## config.mk

```make
export PLATFORM = ihp-sg13g2
export DESIGN_NAME = gin_feeder_flat
export DESIGN_NICKNAME = d
export VERILOG_FILES = /design/src/rtl/gin_pkg.sv /design/src/rtl/gin_feeder_if.sv /design/src/rtl/gin_feeder_buf.sv /design/src/rtl/gin_feeder.sv /design/src/flat_wrapper.sv
export SDC_FILE = /design/constraint.sdc
export NUM_CORES = 1
export LEC_CHECK = 0
export ABC_CLOCK_PERIOD_IN_PS = 1040
export BUFFER_PORTS_ARGS = -buffer_cell sg13g2_buf_2
export CORE_MARGIN = 22
export CORE_UTILIZATION = 35
export DETAILED_ROUTE_END_ITERATION = 10
export RECOVER_POWER = 100
export SETUP_SLACK_MARGIN = 0.02
export SLEW_MARGIN = 20
export SYNTH_ARGS = -nofsm -noshare
export SYNTH_HDL_FRONTEND = slang
export SYNTH_SLANG_ARGS = --single-unit
```

## constraint.sdc

```tcl
create_clock -name clk -period 1.04 [get_ports clk]
set_input_delay 0.26 -clock clk [delete_from_list [all_inputs] [get_ports clk]]
set_output_delay 0.26 -clock clk [all_outputs]
set_load 0.02 [all_outputs]
```

## src/rtl/gin_pkg.sv

```systemverilog
// Shared widths, entry type and FSM state for the global input network feeder.
package gin_pkg;
  localparam int XBUS_NUMS = 12;
  localparam int PE_NUMS   = 14;
  localparam int ID_LEN    = 5;
  localparam int ROW_LEN   = 4;
  localparam int VALUE_LEN = 32;

  typedef struct packed {
    logic [ROW_LEN-1:0]   row;
    logic [ID_LEN-1:0]    col;
    logic [VALUE_LEN-1:0] value;
  } gin_entry_t;

  typedef enum logic [1:0] {
    IDLE   = 2'd0,
    STREAM = 2'd1,
    DRAIN  = 2'd2
  } gin_state_t;
endpackage

```

## src/rtl/gin_feeder_if.sv

```systemverilog
// Upstream value stream plus tagged network request, as seen by the feeder (master).
interface gin_feeder_if;
  import gin_pkg::*;
  logic                 in_valid;
  logic                 in_ready;
  logic [VALUE_LEN-1:0] in_value;
  logic                 enable;
  logic                 ready;
  logic [ROW_LEN-1:0]   row_tag;
  logic [ID_LEN-1:0]    col_tag;
  logic [VALUE_LEN-1:0] value;

  modport master (input in_valid, in_value, ready,
                  output in_ready, enable, row_tag, col_tag, value);
  modport slave  (output in_valid, in_value, ready,
                  input in_ready, enable, row_tag, col_tag, value);
endinterface

```

## src/rtl/gin_feeder_buf.sv

```systemverilog
// 2-entry shift FIFO; slot 0 is always the head so outputs come straight from a register.
module gin_feeder_buf import gin_pkg::*; (
  input  logic       clk,
  input  logic       rst,
  input  logic       push,
  input  logic       pop,
  input  gin_entry_t din,
  output gin_entry_t head,
  output logic [1:0] count
);
  gin_entry_t [1:0] mem;
  logic do_pop, do_push;

  assign do_pop  = pop && (count != 2'd0);
  assign do_push = push && ((count != 2'd2) || do_pop);
  assign head    = mem[0];

  always_ff @(posedge clk) begin
    if (rst) begin
      mem   <= '0;
      count <= 2'd0;
    end else begin
      case ({do_push, do_pop})
        2'b10: begin
          mem[count[0]] <= din;
          count         <= count + 2'd1;
        end
        2'b01: begin
          mem[0] <= mem[1];
          count  <= count - 2'd1;
        end
        2'b11: begin
          // push+pop keeps the count; the new entry lands behind whatever remains
          if (count == 2'd1) mem[0] <= din;
          else begin
            mem[0] <= mem[1];
            mem[1] <= din;
          end
        end
        default: ;
      endcase
    end
  end
endmodule

```

## src/rtl/gin_feeder.sv

```systemverilog
// Tags an upstream value stream with (row, col) from a 2-D tile walk and feeds the network.
module gin_feeder import gin_pkg::*; (
  input  logic               clk,
  input  logic               rst,
  input  logic               start,
  input  logic [ROW_LEN-1:0] cfg_row_base,
  input  logic [ROW_LEN-1:0] cfg_rows_m1,
  input  logic [ID_LEN-1:0]  cfg_col_base,
  input  logic [ID_LEN-1:0]  cfg_cols_m1,
  output logic               busy,
  output logic               done,
  gin_feeder_if.master       gin
);
  gin_state_t         state;
  logic [ROW_LEN-1:0] row_base, rows_m1, row_cnt;
  logic [ID_LEN-1:0]  col_base, cols_m1, col_cnt;
  logic [1:0]         count;
  logic               push, pop, last_col, last_row;
  gin_entry_t         din, head;

  // in_ready depends only on registered state, never on ready/in_valid
  assign gin.in_ready = (state == STREAM) && (count < 2'd2);
  assign push         = gin.in_valid && gin.in_ready;
  assign gin.enable   = (count != 2'd0);
  assign pop          = gin.enable && gin.ready;
  assign busy         = (state != IDLE);
  assign last_col     = (col_cnt == cols_m1);
  assign last_row     = (row_cnt == rows_m1);

  assign din.row   = row_base + row_cnt;
  assign din.col   = col_base + col_cnt;
  assign din.value = gin.in_value;

  assign gin.row_tag = head.row;
  assign gin.col_tag = head.col;
  assign gin.value   = head.value;

  gin_feeder_buf u_buf (
    .clk   (clk),
    .rst   (rst),
    .push  (push),
    .pop   (pop),
    .din   (din),
    .head  (head),
    .count (count)
  );

  always_ff @(posedge clk) begin
    if (rst) begin
      state    <= IDLE;
      done     <= 1'b0;
      row_base <= '0;
      rows_m1  <= '0;
      row_cnt  <= '0;
      col_base <= '0;
      cols_m1  <= '0;
      col_cnt  <= '0;
    end else begin
      done <= 1'b0;
      case (state)
        IDLE: if (start) begin
          row_base <= cfg_row_base;
          rows_m1  <= cfg_rows_m1;
          col_base <= cfg_col_base;
          cols_m1  <= cfg_cols_m1;
          row_cnt  <= '0;
          col_cnt  <= '0;
          state    <= STREAM;
        end
        STREAM: if (push) begin
          if (last_col) begin
            col_cnt <= '0;
            if (last_row) state <= DRAIN;
            else          row_cnt <= row_cnt + 1'b1;
          end else begin
            col_cnt <= col_cnt + 1'b1;
          end
        end
        DRAIN: if ((count == 2'd0) || ((count == 2'd1) && pop)) begin
          state <= IDLE;
          done  <= 1'b1;
        end
        default: state <= IDLE;
      endcase
    end
  end
endmodule
```

## src/flat_wrapper.sv

```systemverilog
// flat-port wrapper written by rule: the top's interface ports become plain ports
module gin_feeder_flat import gin_pkg::*;
  (clk, rst, start, cfg_row_base, cfg_rows_m1, cfg_col_base, cfg_cols_m1, busy, done, gin_in_valid, gin_in_value, gin_ready, gin_in_ready, gin_enable, gin_row_tag, gin_col_tag, gin_value);
  gin_feeder_if gin_i ();
  input  logic clk;
  input  logic rst;
  input  logic start;
  input  logic [ROW_LEN-1:0] cfg_row_base;
  input  logic [ROW_LEN-1:0] cfg_rows_m1;
  input  logic [ID_LEN-1:0] cfg_col_base;
  input  logic [ID_LEN-1:0] cfg_cols_m1;
  output logic busy;
  output logic done;
  input wire logic [$bits(gin_i.in_valid)-1:0] gin_in_valid;
  input wire logic [$bits(gin_i.in_value)-1:0] gin_in_value;
  input wire logic [$bits(gin_i.ready)-1:0] gin_ready;
  output wire logic [$bits(gin_i.in_ready)-1:0] gin_in_ready;
  output wire logic [$bits(gin_i.enable)-1:0] gin_enable;
  output wire logic [$bits(gin_i.row_tag)-1:0] gin_row_tag;
  output wire logic [$bits(gin_i.col_tag)-1:0] gin_col_tag;
  output wire logic [$bits(gin_i.value)-1:0] gin_value;
  assign gin_i.in_valid = gin_in_valid;
  assign gin_i.in_value = gin_in_value;
  assign gin_i.ready = gin_ready;
  assign gin_in_ready = gin_i.in_ready;
  assign gin_enable = gin_i.enable;
  assign gin_row_tag = gin_i.row_tag;
  assign gin_col_tag = gin_i.col_tag;
  assign gin_value = gin_i.value;
  gin_feeder u_core (.clk(clk), .rst(rst), .start(start), .cfg_row_base(cfg_row_base), .cfg_rows_m1(cfg_rows_m1), .cfg_col_base(cfg_col_base), .cfg_cols_m1(cfg_cols_m1), .busy(busy), .done(done), .gin(gin_i));
endmodule
```

==> flow_summary.yaml, run 1 <==
grt:
  grt_remaining_overflow: 0
  grt_usage_pct: 6.66
  grt_pass1_wl_um: 36300
  grt_pass1_vias: 5492
  grt_max_degree: 17
  antenna_found_initial: 0
worst_setup_path:
  critPathCaptureType: "flop"
  worstPathMaxFanout: 3
  required_ns: 1.27
  slowest_stage: "a221oi_1"
  path_buf_inv: 2
  cp_cell_sequence: "buf_2, nand3b_1, buf_1, nor2_2, nand3_1, a221oi_1, xnor2_1, nor3_2"
  arrival_ns: 1.50
  slowest_delay_ns: 0.22
  critical_path_class: "flop to flop"
  start_kind: "flop"
  critPathTopFamily: "simple AND/OR/NAND/NOR gates"
placement:
  dp_hpwl_um: 16700
  dp_cells: 884
  post_dp_cell_area_mm2: 0.0128
  port-buffer-count: 99
  gp_congestion: 0.532
logic_synthesis:
  yosys-top-cells-area: "dfrbpq_1 (53%), nand2_1 (8.6%), a221oi_1 (5.7%), a21oi_1 (5.4%), buf_1 (4.6%)"
  synth_cells: 643
  synth_top_area_share_pct: 53.2
  syn_avg_cell_area_um2: 16.3
  synth_top_area_cell: "dfrbpq_1"
  synth_cell_type_count: 29
  synth_area_mm2: 0.0105
  seq_area_frac_synth_pct: 53.2
  ys_warn_count: 1
  ys_ff_latch: 114
finish:
  drive_gt1_share_pct: 47.0
  fill_cells: 1515
  nNetsFinal: 1039
  finalNonFillerCells: 996
  stdcell_area_mm2: 0.0171
  multiInputGateArea_mm2: 0.00501
  antenna_cells: 0
  ff_latch_area_mm2: 0.00560
  area_delta_synth_final_pct: 62.9
  postLayoutCoreUtil_pct: 58.2
pwr:
  powerDensity_mw_per_mm2: 842
  power.total_mw: 14.4
  power.leakage_nw: 930
  irDropWorstVdd_mv: 38.0
sta:
  timing.final.ws_setup_ns: -0.231
  fin_worst_skew_ns: 0.0175
  drv_fanout: 1
  period_minus_slack_ns: 1.27
  setup_violations: 95
  rsz0062_at_grt: "true"
  holdWs_ns: 0.0614
  slew_violations: 0
  finalHoldViolations: 0
  max_slew_margin_pct: 90.1
  tightest_slew_ns: 0.248
  fmax_mhz: 787
  min_period_over_period_pct: 122
clock_tree:
  clock_path_buffers: 3
  clk_pin_slew_ns: 0.02
  cts_inserted_buffers: 49
  clk_latency_ns: 0.38
  cts_root_buf: "buf_8"
  h-tree-depth: 5
  cts_tree: "built"
  cts_sinks: 114
floorplanning:
  start_util_pct: 35.7
  die_width_um: 217
  core_mm2: 0.0294
  rows: 45
  dieArea_mm2: 0.0472
  io_pins: 100
  taps: 0
  die_h_um: 217
detailed_routing:
  post-route-drc-count: 0
  routedWlPerCell_um: 24.0
  first_pass_iters: 4
  routed_via_density: 5.18
  wirelength_um: 23900
  ant_nets: 0
  drt_iter0_drc: 176
  num_vias: 5163
outcome:
  violations: "max-fanout violations, negative setup slack"
  outcome: "finished, violations left"
job:
  max_cap_violations: 0
worst_hold_path:
  min_path_type: "input pin to flop"
cells by family (layout without fill, tap and decap cells):
| group | count (synthesis) | after routing | synth area share (%) |
|---|---|---|---|
| flops | 114 | 114 | 53.2 |
| mux | 1 | 1 | 0.173 |
| other cells | 1 | 114 | 0.0691 |
| buf+inv | 106 | 346 | 9.31 |
| compound gates | 117 | 117 | 12.4 |
| simple gates | 272 | 272 | 20.5 |
| xor+xnor | 32 | 32 | 4.42 |
synthesized netlist by cell type, drive strengths merged:
library cell,count
and2,4
nand2,124
nor3,52
or2,4
xnor2,12
nand3,5
nand2b,6
or3,1
buf,100
tiehi,1
o21ai,6
a21oi,63
mux2,1
a221oi,41
a21o,1
and3,1
nor4,2
a22oi,6
inv,6
xor2,20
dfrbpq,114
nand3b,3
nor2,64
nor2b,6
power by group:
group          switching, mW  internal (mW)
Sequential             0.109           6.23
Combinational          0.786          0.887
Clock                   1.80           4.59
Total                   2.70           11.7
layer usage:
metal | vias up | share of wire [%] | routed length, µm | track usage, %
Metal1 | 2816 | - | - | -
Metal2 | 2283 | 56 | 13400 | 16.5
Metal3 | 62 | 43 | 10300 | 10.7
Metal4 | 2 | 1.1 | 273 | 0.0746
Metal5 | - | 0.042 | 10 | 0
sequential cells by signal, summed over array words and instances (netlist names):
signal,flops
u_core.u_buf.head,41
u_core.row_base,4
u_core.col_cnt,5
u_core.u_buf.count,2
u_core.col_base,5
u_core.u_buf.mem,41
u_core.cols_m1,5
u_core.state,2
u_core.done,1
u_core.row_cnt,4
u_core.rows_m1,4
cell usage in the layout, fill, tap and decap left out, types with 2 or more instances in the layout:
master / Yosys / final
buf_1: 67 / 101
nand3_1: 5 / 5
nor2b_2: 1 / 4
dfrbpq_2: 0 / 6
a221oi_1: 41 / 41
nor3_2: 0 / 33
and2_2: 0 / 2
o21ai_1: 6 / 6
a22oi_1: 6 / 6
nand2_1: 124 / 14
nor3_1: 52 / 19
buf_8: 8 / 100
nor2_1: 63 / 24
and2_1: 4 / 2
a21oi_1: 63 / 15
buf_16: 0 / 36
a21oi_2: 0 / 48
nand2b_1: 6 / 5
nor2b_1: 5 / 2
or2_1: 4 / 4
nor2_2: 1 / 40
buf_2: 17 / 83
xnor2_1: 12 / 12
dlygate4sd3_1: 0 / 3
dfrbpq_1: 114 / 108
nand2_2: 0 / 110
buf_4: 8 / 3
tiehi: 1 / 114
nand3b_1: 3 / 3
xor2_1: 20 / 20
inv_1: 6 / 20
final timing paths:
path | from | end | slack (ns) | depth (start not counted)
setup / recovery | u_core.state[0]$_SDFFE_PP0P_ | u_core.row_cnt[3]$_SDFFE_PP0P_ | -0.23 | 8
hold / removal | cfg_cols_m1[4] | u_core.cols_m1[4]$_SDFFE_PP0P_ | 0.06 | 3
hold reg to reg | u_core.u_buf.mem[77]$_SDFFE_PP0P_ | u_core.u_buf.mem[77]$_SDFFE_PP0P_ | 0.29 | 2
setup reg to reg | u_core.state[0]$_SDFFE_PP0P_ | u_core.row_cnt[3]$_SDFFE_PP0P_ | -0.23 | 8
worst min-delay path: stages:
cell and delay (ns):
buf_2 0.06, nand2_2 0.03, a21oi_1 0.04
layout make-up:
type	instances	area share, %
multi-input cells	422	29.3
clock buffers	49	8.79
tie cells	114	4.84
inverters	6	0.191
repair buffers	277	23.8
clock inverters	14	0.445
flip-flops and latches	114	32.7
per-stage QoR:
step,TNS (ns),worst slack (ns)
after floorplan,-1.86,-0.0810
after global placement,-13.20,-0.189
after detailed placement,-15.12,-0.236
after CTS,-12.53,-0.222
after global routing,-23.38,-0.350
final,-15.04,-0.231
what timing repair did:
item | 4_1_cts | 5_1_grt
gates resized for setup | 199 | 190
setup buffers | 26 | 24
pin swaps | 102 | 75
hold buffers | 0 | 3
endpoints found under the setup margin | 112 | 132
hold endpoints to repair | 0 | 3
No activity file was read; power rests on OpenSTA's default activity.
==> run 2, diff against run 1 <==
--- a/config.mk
+++ b/config.mk
@@ -7,6 +7,7 @@
 export LEC_CHECK = 0
 export ABC_CLOCK_PERIOD_IN_PS = 1040
 export BUFFER_PORTS_ARGS = -buffer_cell sg13g2_buf_2
+export CORE_ASPECT_RATIO = 0.6
 export CORE_MARGIN = 22
 export CORE_UTILIZATION = 35
 export DETAILED_ROUTE_END_ITERATION = 10
==> run 2 against run 1 <==
The flow still finishes with violations (max-fanout violations, negative setup slack). Fmax shrank 1.4%. Clock power is essentially flat. First-iteration DRC count grew 4.5%. Critical endpoint is now gin_in_ready. Count of clock-buffer cells in the layout is the same. Combinational power shrank 20%. Final area shrank 8.1%. Hold slack gained 0.0021 ns. Global-route usage shrank 0.056 points. Utilization shrank 5.0 points.
==> flow_summary.yaml, run 2 (same netlist as run 1, synthesis figures left out) <==
sta:
  slew_violations: 0
  timing.final.ws_setup_ns: -0.248
  finalHoldViolations: 0
  min_period_over_period_pct: 124
  holdWs_ns: 0.0635
  fin_worst_skew_ns: 0.00605
  setup_violations: 111
  max_slew_margin_pct: 90.2
  tightest_slew_ns: 0.247
  setup_tns_ns: -12.92
  drv_fanout: 1
  fmax_mhz: 776
  period_minus_slack_ns: 1.29
  rsz0062_at_grt: "true"
clock_tree:
  clock_path_buffers: 3
  cts_sinks: 114
  clk_latency_ns: 0.37
  clk_pin_slew_ns: 0.02
  h-tree-depth: 5
  cts_root_buf: "buf_8"
  cts_tree: "built"
  cts_inserted_buffers: 49
floorplanning:
  rows: 35
  taps: 0
  core_mm2: 0.0295
  start_util_pct: 35.6
  die_h_um: 178
  io_pins: 100
  dieArea_mm2: 0.0477
  die_width_um: 268
outcome:
  outcome: "finished, violations left"
  violations: "max-fanout violations, negative setup slack"
pwr:
  pwr-share-comb_pct: 9.5
  power.leakage_nw: 982
  irDropWorstVdd_mv: 14.4
  power.total_mw: 14.0
  netSwitchingPower_mw: 2.61
  p_sw_share_pct: 18.6
  clkPwrFrac_pct: 45.6
  power_frac_seq_pct: 45.0
  powerDensity_mw_per_mm2: 893
  intPower_mw: 11.4
worst_setup_path:
  reg2reg_to: "u_core.row_cnt[2]$_SDFFE_PP0P_"
  required_ns: 0.78
  ff2ff_path_depth: 8
  critPathCaptureType: "output pin"
  arrival_ns: 1.03
  r2r-start: "u_core.state[1]$_SDFFE_PP0P_"
  start_kind: "flop"
  ff2ff_setup_slack_ns: -0.23
  worstPathMaxFanout: 3
  critical_path_class: "flop to output pin"
grt:
  grt_remaining_overflow: 0
  grt_usage_pct: 6.60
  antenna_found_initial: 0
  grt_pass1_vias: 5600
  grt_max_degree: 17
  grt_pass1_wl_um: 36100
finish:
  final_common_cell: "buf_1"
  mostFrequentLayoutCells: "buf_1 (136), tiehi (114), dfrbpq_1 (107)"
  nNetsFinal: 1035
  drive_gt1_share_pct: 33.1
  stdcell_area_mm2: 0.0157
  antenna_cells: 0
  area_delta_synth_final_pct: 49.7
placement:
  post_dp_cell_area_mm2: 0.0127
  dp_hpwl_um: 17500
  gp_congestion: 0.525
  port-buffer-count: 99
detailed_routing:
  wl_metal2_um: 12500
  post-route-drc-count: 0
  wl_metal4_um: 267
  routed_via_density: 5.15
  routedWlPerCell_um: 24.1
  ant_nets: 0
  first_pass_iters: 4
  drt_iter0_drc: 184
  metal3_length_um: 11100
  wirelength_um: 23900
  num_vias: 5104
worst_hold_path:
  whs_path_depth: 3
  min_from: "cfg_col_base[1]"
  hold_end: "u_core.col_base[1]$_SDFFE_PP0P_"
  min_path_type: "input pin to flop"
job:
  max_cap_violations: 0
run 2: cell types whose count changed in the layout (fill, tap and decap cells not counted), sizes merged:
| cell | before | now |
|---|---|---|
| dlygate4sd3 | 3 | 0 |
| buf | 323 | 322 |
run 2: stage by stage:
stage	std cells	utilization [%]	worst slack [ns]
after CTS	978	51.3	-0.215
after global placement	885	43.0	-0.243
after global routing	992	53.3	-0.313
after detailed placement	886	43.0	-0.256
final	992	53.3	-0.248
after floorplan	756	-	-0.0810
run 2: cell type report:
cell class              instances  area [µm²]
inverters                       6        34.5
clock buffers                  49        1500
tie cells                     114         827
repair buffers                273        3150
fillers                      1657       13800
flip-flops and latches        114        5600
multi-input cells             422        4540
clock inverters                14        76.2
run 2: worst max path at each step:
stage                                  from                                  to  slack [ns]
2_1_floorplan  u_core.state[0]$_SDFFE_PP0P_  u_core.u_buf.head[36]$_SDFFE_PP0P_       -0.08
3_3_place_gp                   gin_in_valid  u_core.u_buf.head[18]$_SDFFE_PP0P_       -0.24
3_5_place_dp                   gin_in_valid  u_core.u_buf.head[18]$_SDFFE_PP0P_       -0.26
4_1_cts        u_core.state[1]$_SDFFE_PP0P_                        gin_in_ready       -0.21
5_1_grt        u_core.state[1]$_SDFFE_PP0P_                        gin_in_ready       -0.31
6_report       u_core.state[1]$_SDFFE_PP0P_                        gin_in_ready       -0.25
run 2: worst max-delay path, stage by stage, from the launching register on:
cell,delay [ns]
dfrbpq_2,0.19
buf_8,0.08
nor2b_2,0.06
buf_2,0.10
nor2b_2,0.14
buf_8,0.10
run 2: power groups by stage:
stage | combinational [mW] | sequential [mW] | clock, mW
finish | 1.33 | 6.32 | 6.40
global route | 1.45 | 6.33 | 6.73
CTS | 1.22 | 6.32 | 6.48
detailed placement | 1.09 | 6.36 | 0
global placement | 1.08 | 6.36 | 0
floorplan | 0.696 | 6.32 | 0
run 2: metal layers:
| metal | vias up | GRT usage, % | share of wire [%] |
|---|---|---|---|
| Metal1 | 2806 | - | - |
| Metal2 | 2247 | 15.2 | 52 |
| Metal3 | 51 | 11.6 | 47 |
| Metal4 | 0 | 0 | 1.1 |
| Metal5 | - | 0 | 0 |
run 2: timing repair:
| item | 4_1_cts | 5_1_grt |
|---|---|---|
| pin swaps | 82 | 52 |
| gates resized for setup | 118 | 95 |
| hold buffers | 0 | 0 |
| hold endpoints to repair | 0 | 0 |
| setup endpoints to repair | 101 | 115 |
| setup buffers | 32 | 20 |
==> run 3, diff against run 2 <==
--- a/config.mk
+++ b/config.mk
@@ -5,7 +5,7 @@
 export SDC_FILE = /design/constraint.sdc
 export NUM_CORES = 1
 export LEC_CHECK = 0
-export ABC_CLOCK_PERIOD_IN_PS = 1040
+export ABC_CLOCK_PERIOD_IN_PS = 1600
 export BUFFER_PORTS_ARGS = -buffer_cell sg13g2_buf_2
 export CORE_ASPECT_RATIO = 0.6
 export CORE_MARGIN = 22
==> constraint.sdc (replaced) <==
create_clock -name clk -period 1.6 [get_ports clk]
set_input_delay 0.4 -clock clk [delete_from_list [all_inputs] [get_ports clk]]
set_output_delay 0.4 -clock clk [all_outputs]
set_load 0.02 [all_outputs]
==> run 3 against run 2 <==
The run ends with max-fanout violations unresolved. Power shrank 37%. Hold slack gained 0.14 ns. Sequential cell count stayed put. Critical endpoint unchanged. Largest cell class unchanged.
==> flow_summary.yaml, run 3 (same netlist as run 1, synthesis figures left out) <==
finish:
  postLayoutCoreUtil_pct: 45.3
  antenna_cells: 0
  nNetsFinal: 936
  drive_gt1_share_pct: 13.3
  finalNonFillerCells: 893
  mostFrequentLayoutCells: "nand2_1 (124), tiehi (114), dfrbpq_1 (113)"
  final_common_cell: "nand2_1"
  area_delta_synth_final_pct: 27.4
sta:
  period_minus_slack_ns: 1.49
  setup_violations: 0
  fmax_mhz: 671
  fin_worst_skew_ns: 0.00631
  tightest_slew_ns: 0.307
  setup_tns_ns: 0
  min_period_over_period_pct: 93.1
  drv_fanout: 1
  finalHoldViolations: 0
  slew_violations: 0
  max_slew_margin_pct: 87.7
  rsz0062_at_grt: "false"
pwr:
  clkPwrFrac_pct: 46.9
  powerDensity_mw_per_mm2: 662
  p_sw_share_pct: 18.2
  pwr-share-comb_pct: 6.8
  netSwitchingPower_mw: 1.61
  power_frac_seq_pct: 46.3
  power.leakage_nw: 1080
  intPower_mw: 7.25
  irDropWorstVdd_mv: 8.56
worst_setup_path:
  reg2reg_to: "u_core.u_buf.head[14]$_SDFFE_PP0P_"
  cp_cell_sequence: "nor2b_2, buf_4, nor2b_1, buf_2"
  crit_start: "u_core.state[0]$_SDFFE_PP0P_"
  ff2ff_path_depth: 7
  endpoint: "gin_in_ready"
  start_kind: "flop"
  arrival_ns: 1.09
  critPathTopFamily: "buffers and inverters"
  slowest_delay_ns: 0.21
  ff2ff_setup_slack_ns: 0.18
  cp.depth: 4
  path_buf_inv: 2
  critPathCaptureType: "output pin"
  required_ns: 1.20
  r2r-start: "u_core.u_buf.count[1]$_SDFFE_PP0P_"
  worstPathMaxFanout: 8
  slowest_stage: "dfrbpq_2"
  critical_path_class: "flop to output pin"
outcome:
  violations: "max-fanout violations"
  outcome: "finished, violations left"
floorplanning:
  die_h_um: 178
  io_pins: 100
  start_util_pct: 35.6
  rows: 35
  taps: 0
  die_width_um: 268
  core_mm2: 0.0295
  dieArea_mm2: 0.0477
placement:
  dp_hpwl_um: 17100
  gp_congestion: 0.521
  port-buffer-count: 99
  dp_cells: 830
detailed_routing:
  routedWlPerCell_um: 24.7
  num_vias: 4805
  drt_iter0_drc: 187
  post-route-drc-count: 0
  first_pass_iters: 4
  wirelength_um: 22000
  routed_via_density: 5.38
  ant_nets: 0
clock_tree:
  clock_path_buffers: 3
  ctsResizeCount: 1
  clk_pin_slew_ns: 0.02
  h-tree-depth: 5
  cts_inserted_buffers: 49
  clk_latency_ns: 0.37
  cts_hold_buf: 0
  post-cts-setup-buffers: 0
  cts_tree: "built"
  cts_sinks: 114
  cts_root_buf: "buf_8"
grt:
  antenna_found_initial: 0
  grt_pass1_vias: 5237
  grt_pass1_wl_um: 34100
  grt_remaining_overflow: 0
  grt_usage_pct: 6.23
  grt_max_degree: 17
worst_hold_path:
  min_from: "cfg_rows_m1[2]"
  min_path_type: "input pin to flop"
job:
  max_cap_violations: 0
-- run 3: cell count changes in the layout (fill, tap and decap cells not counted), moves of 11 or more --
| cell | previous run | this run |
|---|---|---|
| nand2_2 | 55 | 0 |
| buf_2 | 79 | 64 |
| nand2_1 | 69 | 124 |
| nor2_2 | 14 | 0 |
| buf_1 | 136 | 106 |
| nor2_1 | 50 | 64 |
| a21oi_1 | 18 | 63 |
| a21oi_2 | 45 | 0 |
| buf_4 | 13 | 2 |
| buf_8 | 69 | 35 |
-- run 3: how the worst min path moves through the flow --
| stage | slack (ns) | cells after the start | to |
|---|---|---|---|
| floorplan | 0.28 | 2 | u_core.u_buf.mem[75]$_SDFFE_PP0P_ |
| global placement | 0.29 | 2 | u_core.u_buf.mem[70]$_SDFFE_PP0P_ |
| detailed placement | 0.29 | 2 | u_core.u_buf.mem[62]$_SDFFE_PP0P_ |
| CTS | 0.18 | 3 | u_core.rows_m1[2]$_SDFFE_PP0P_ |
| global route | 0.18 | 3 | u_core.rows_m1[2]$_SDFFE_PP0P_ |
| finish | 0.20 | 3 | u_core.rows_m1[2]$_SDFFE_PP0P_ |
-- run 3: worst min-delay path, cell delays in order --
cell     delay, ns
buf_2         0.06
nand2_1       0.03
a21oi_1       0.05
-- run 3: power groups by stage --
stage / Clock [mW] / Sequential, mW / Combinational, mW
2_1_floorplan: 0 / 4.11 / 0.445
3_3_place_gp: 0 / 4.13 / 0.622
3_5_place_dp: 0 / 4.14 / 0.629
4_1_cts: 4.21 / 4.11 / 0.634
5_1_grt: 4.37 / 4.12 / 0.676
6_report: 4.16 / 4.10 / 0.600
-- run 3: through the flow --
step	worst slack [ns]	hold WS, ns	power, mW	instance area, µm²
after global routing	0.0271	0.177	9.16	13400
after floorplan	0.380	0.277	4.55	11300
after global placement	0.130	0.287	4.75	11900
final	0.110	0.202	8.86	13400
after detailed placement	0.0881	0.292	4.76	11900
after CTS	0.0267	0.177	8.95	13500
-- run 3: final cells by class --
cell class | instances | area [µm²]
sequential | 114 | 5590
fill | 1798 | 16100
inverter | 6 | 32.7
tie | 114 | 827
clock buffer | 49 | 1500
clock inverter | 14 | 76.2
multi-input combinational | 422 | 3930
timing repair buffer | 174 | 1430
-- run 3: metal layers --
| metal | vias to the layer above | share of wire [%] | wire length, µm | GRT usage (%) |
|---|---|---|---|---|
| Metal5 | - | 0 | 0 | 0 |
| Metal4 | 0 | 1.8 | 391 | 0 |
| Metal3 | 66 | 49 | 10700 | 11.0 |
| Metal2 | 2133 | 50 | 10900 | 14.3 |
| Metal1 | 2606 | - | - | - |
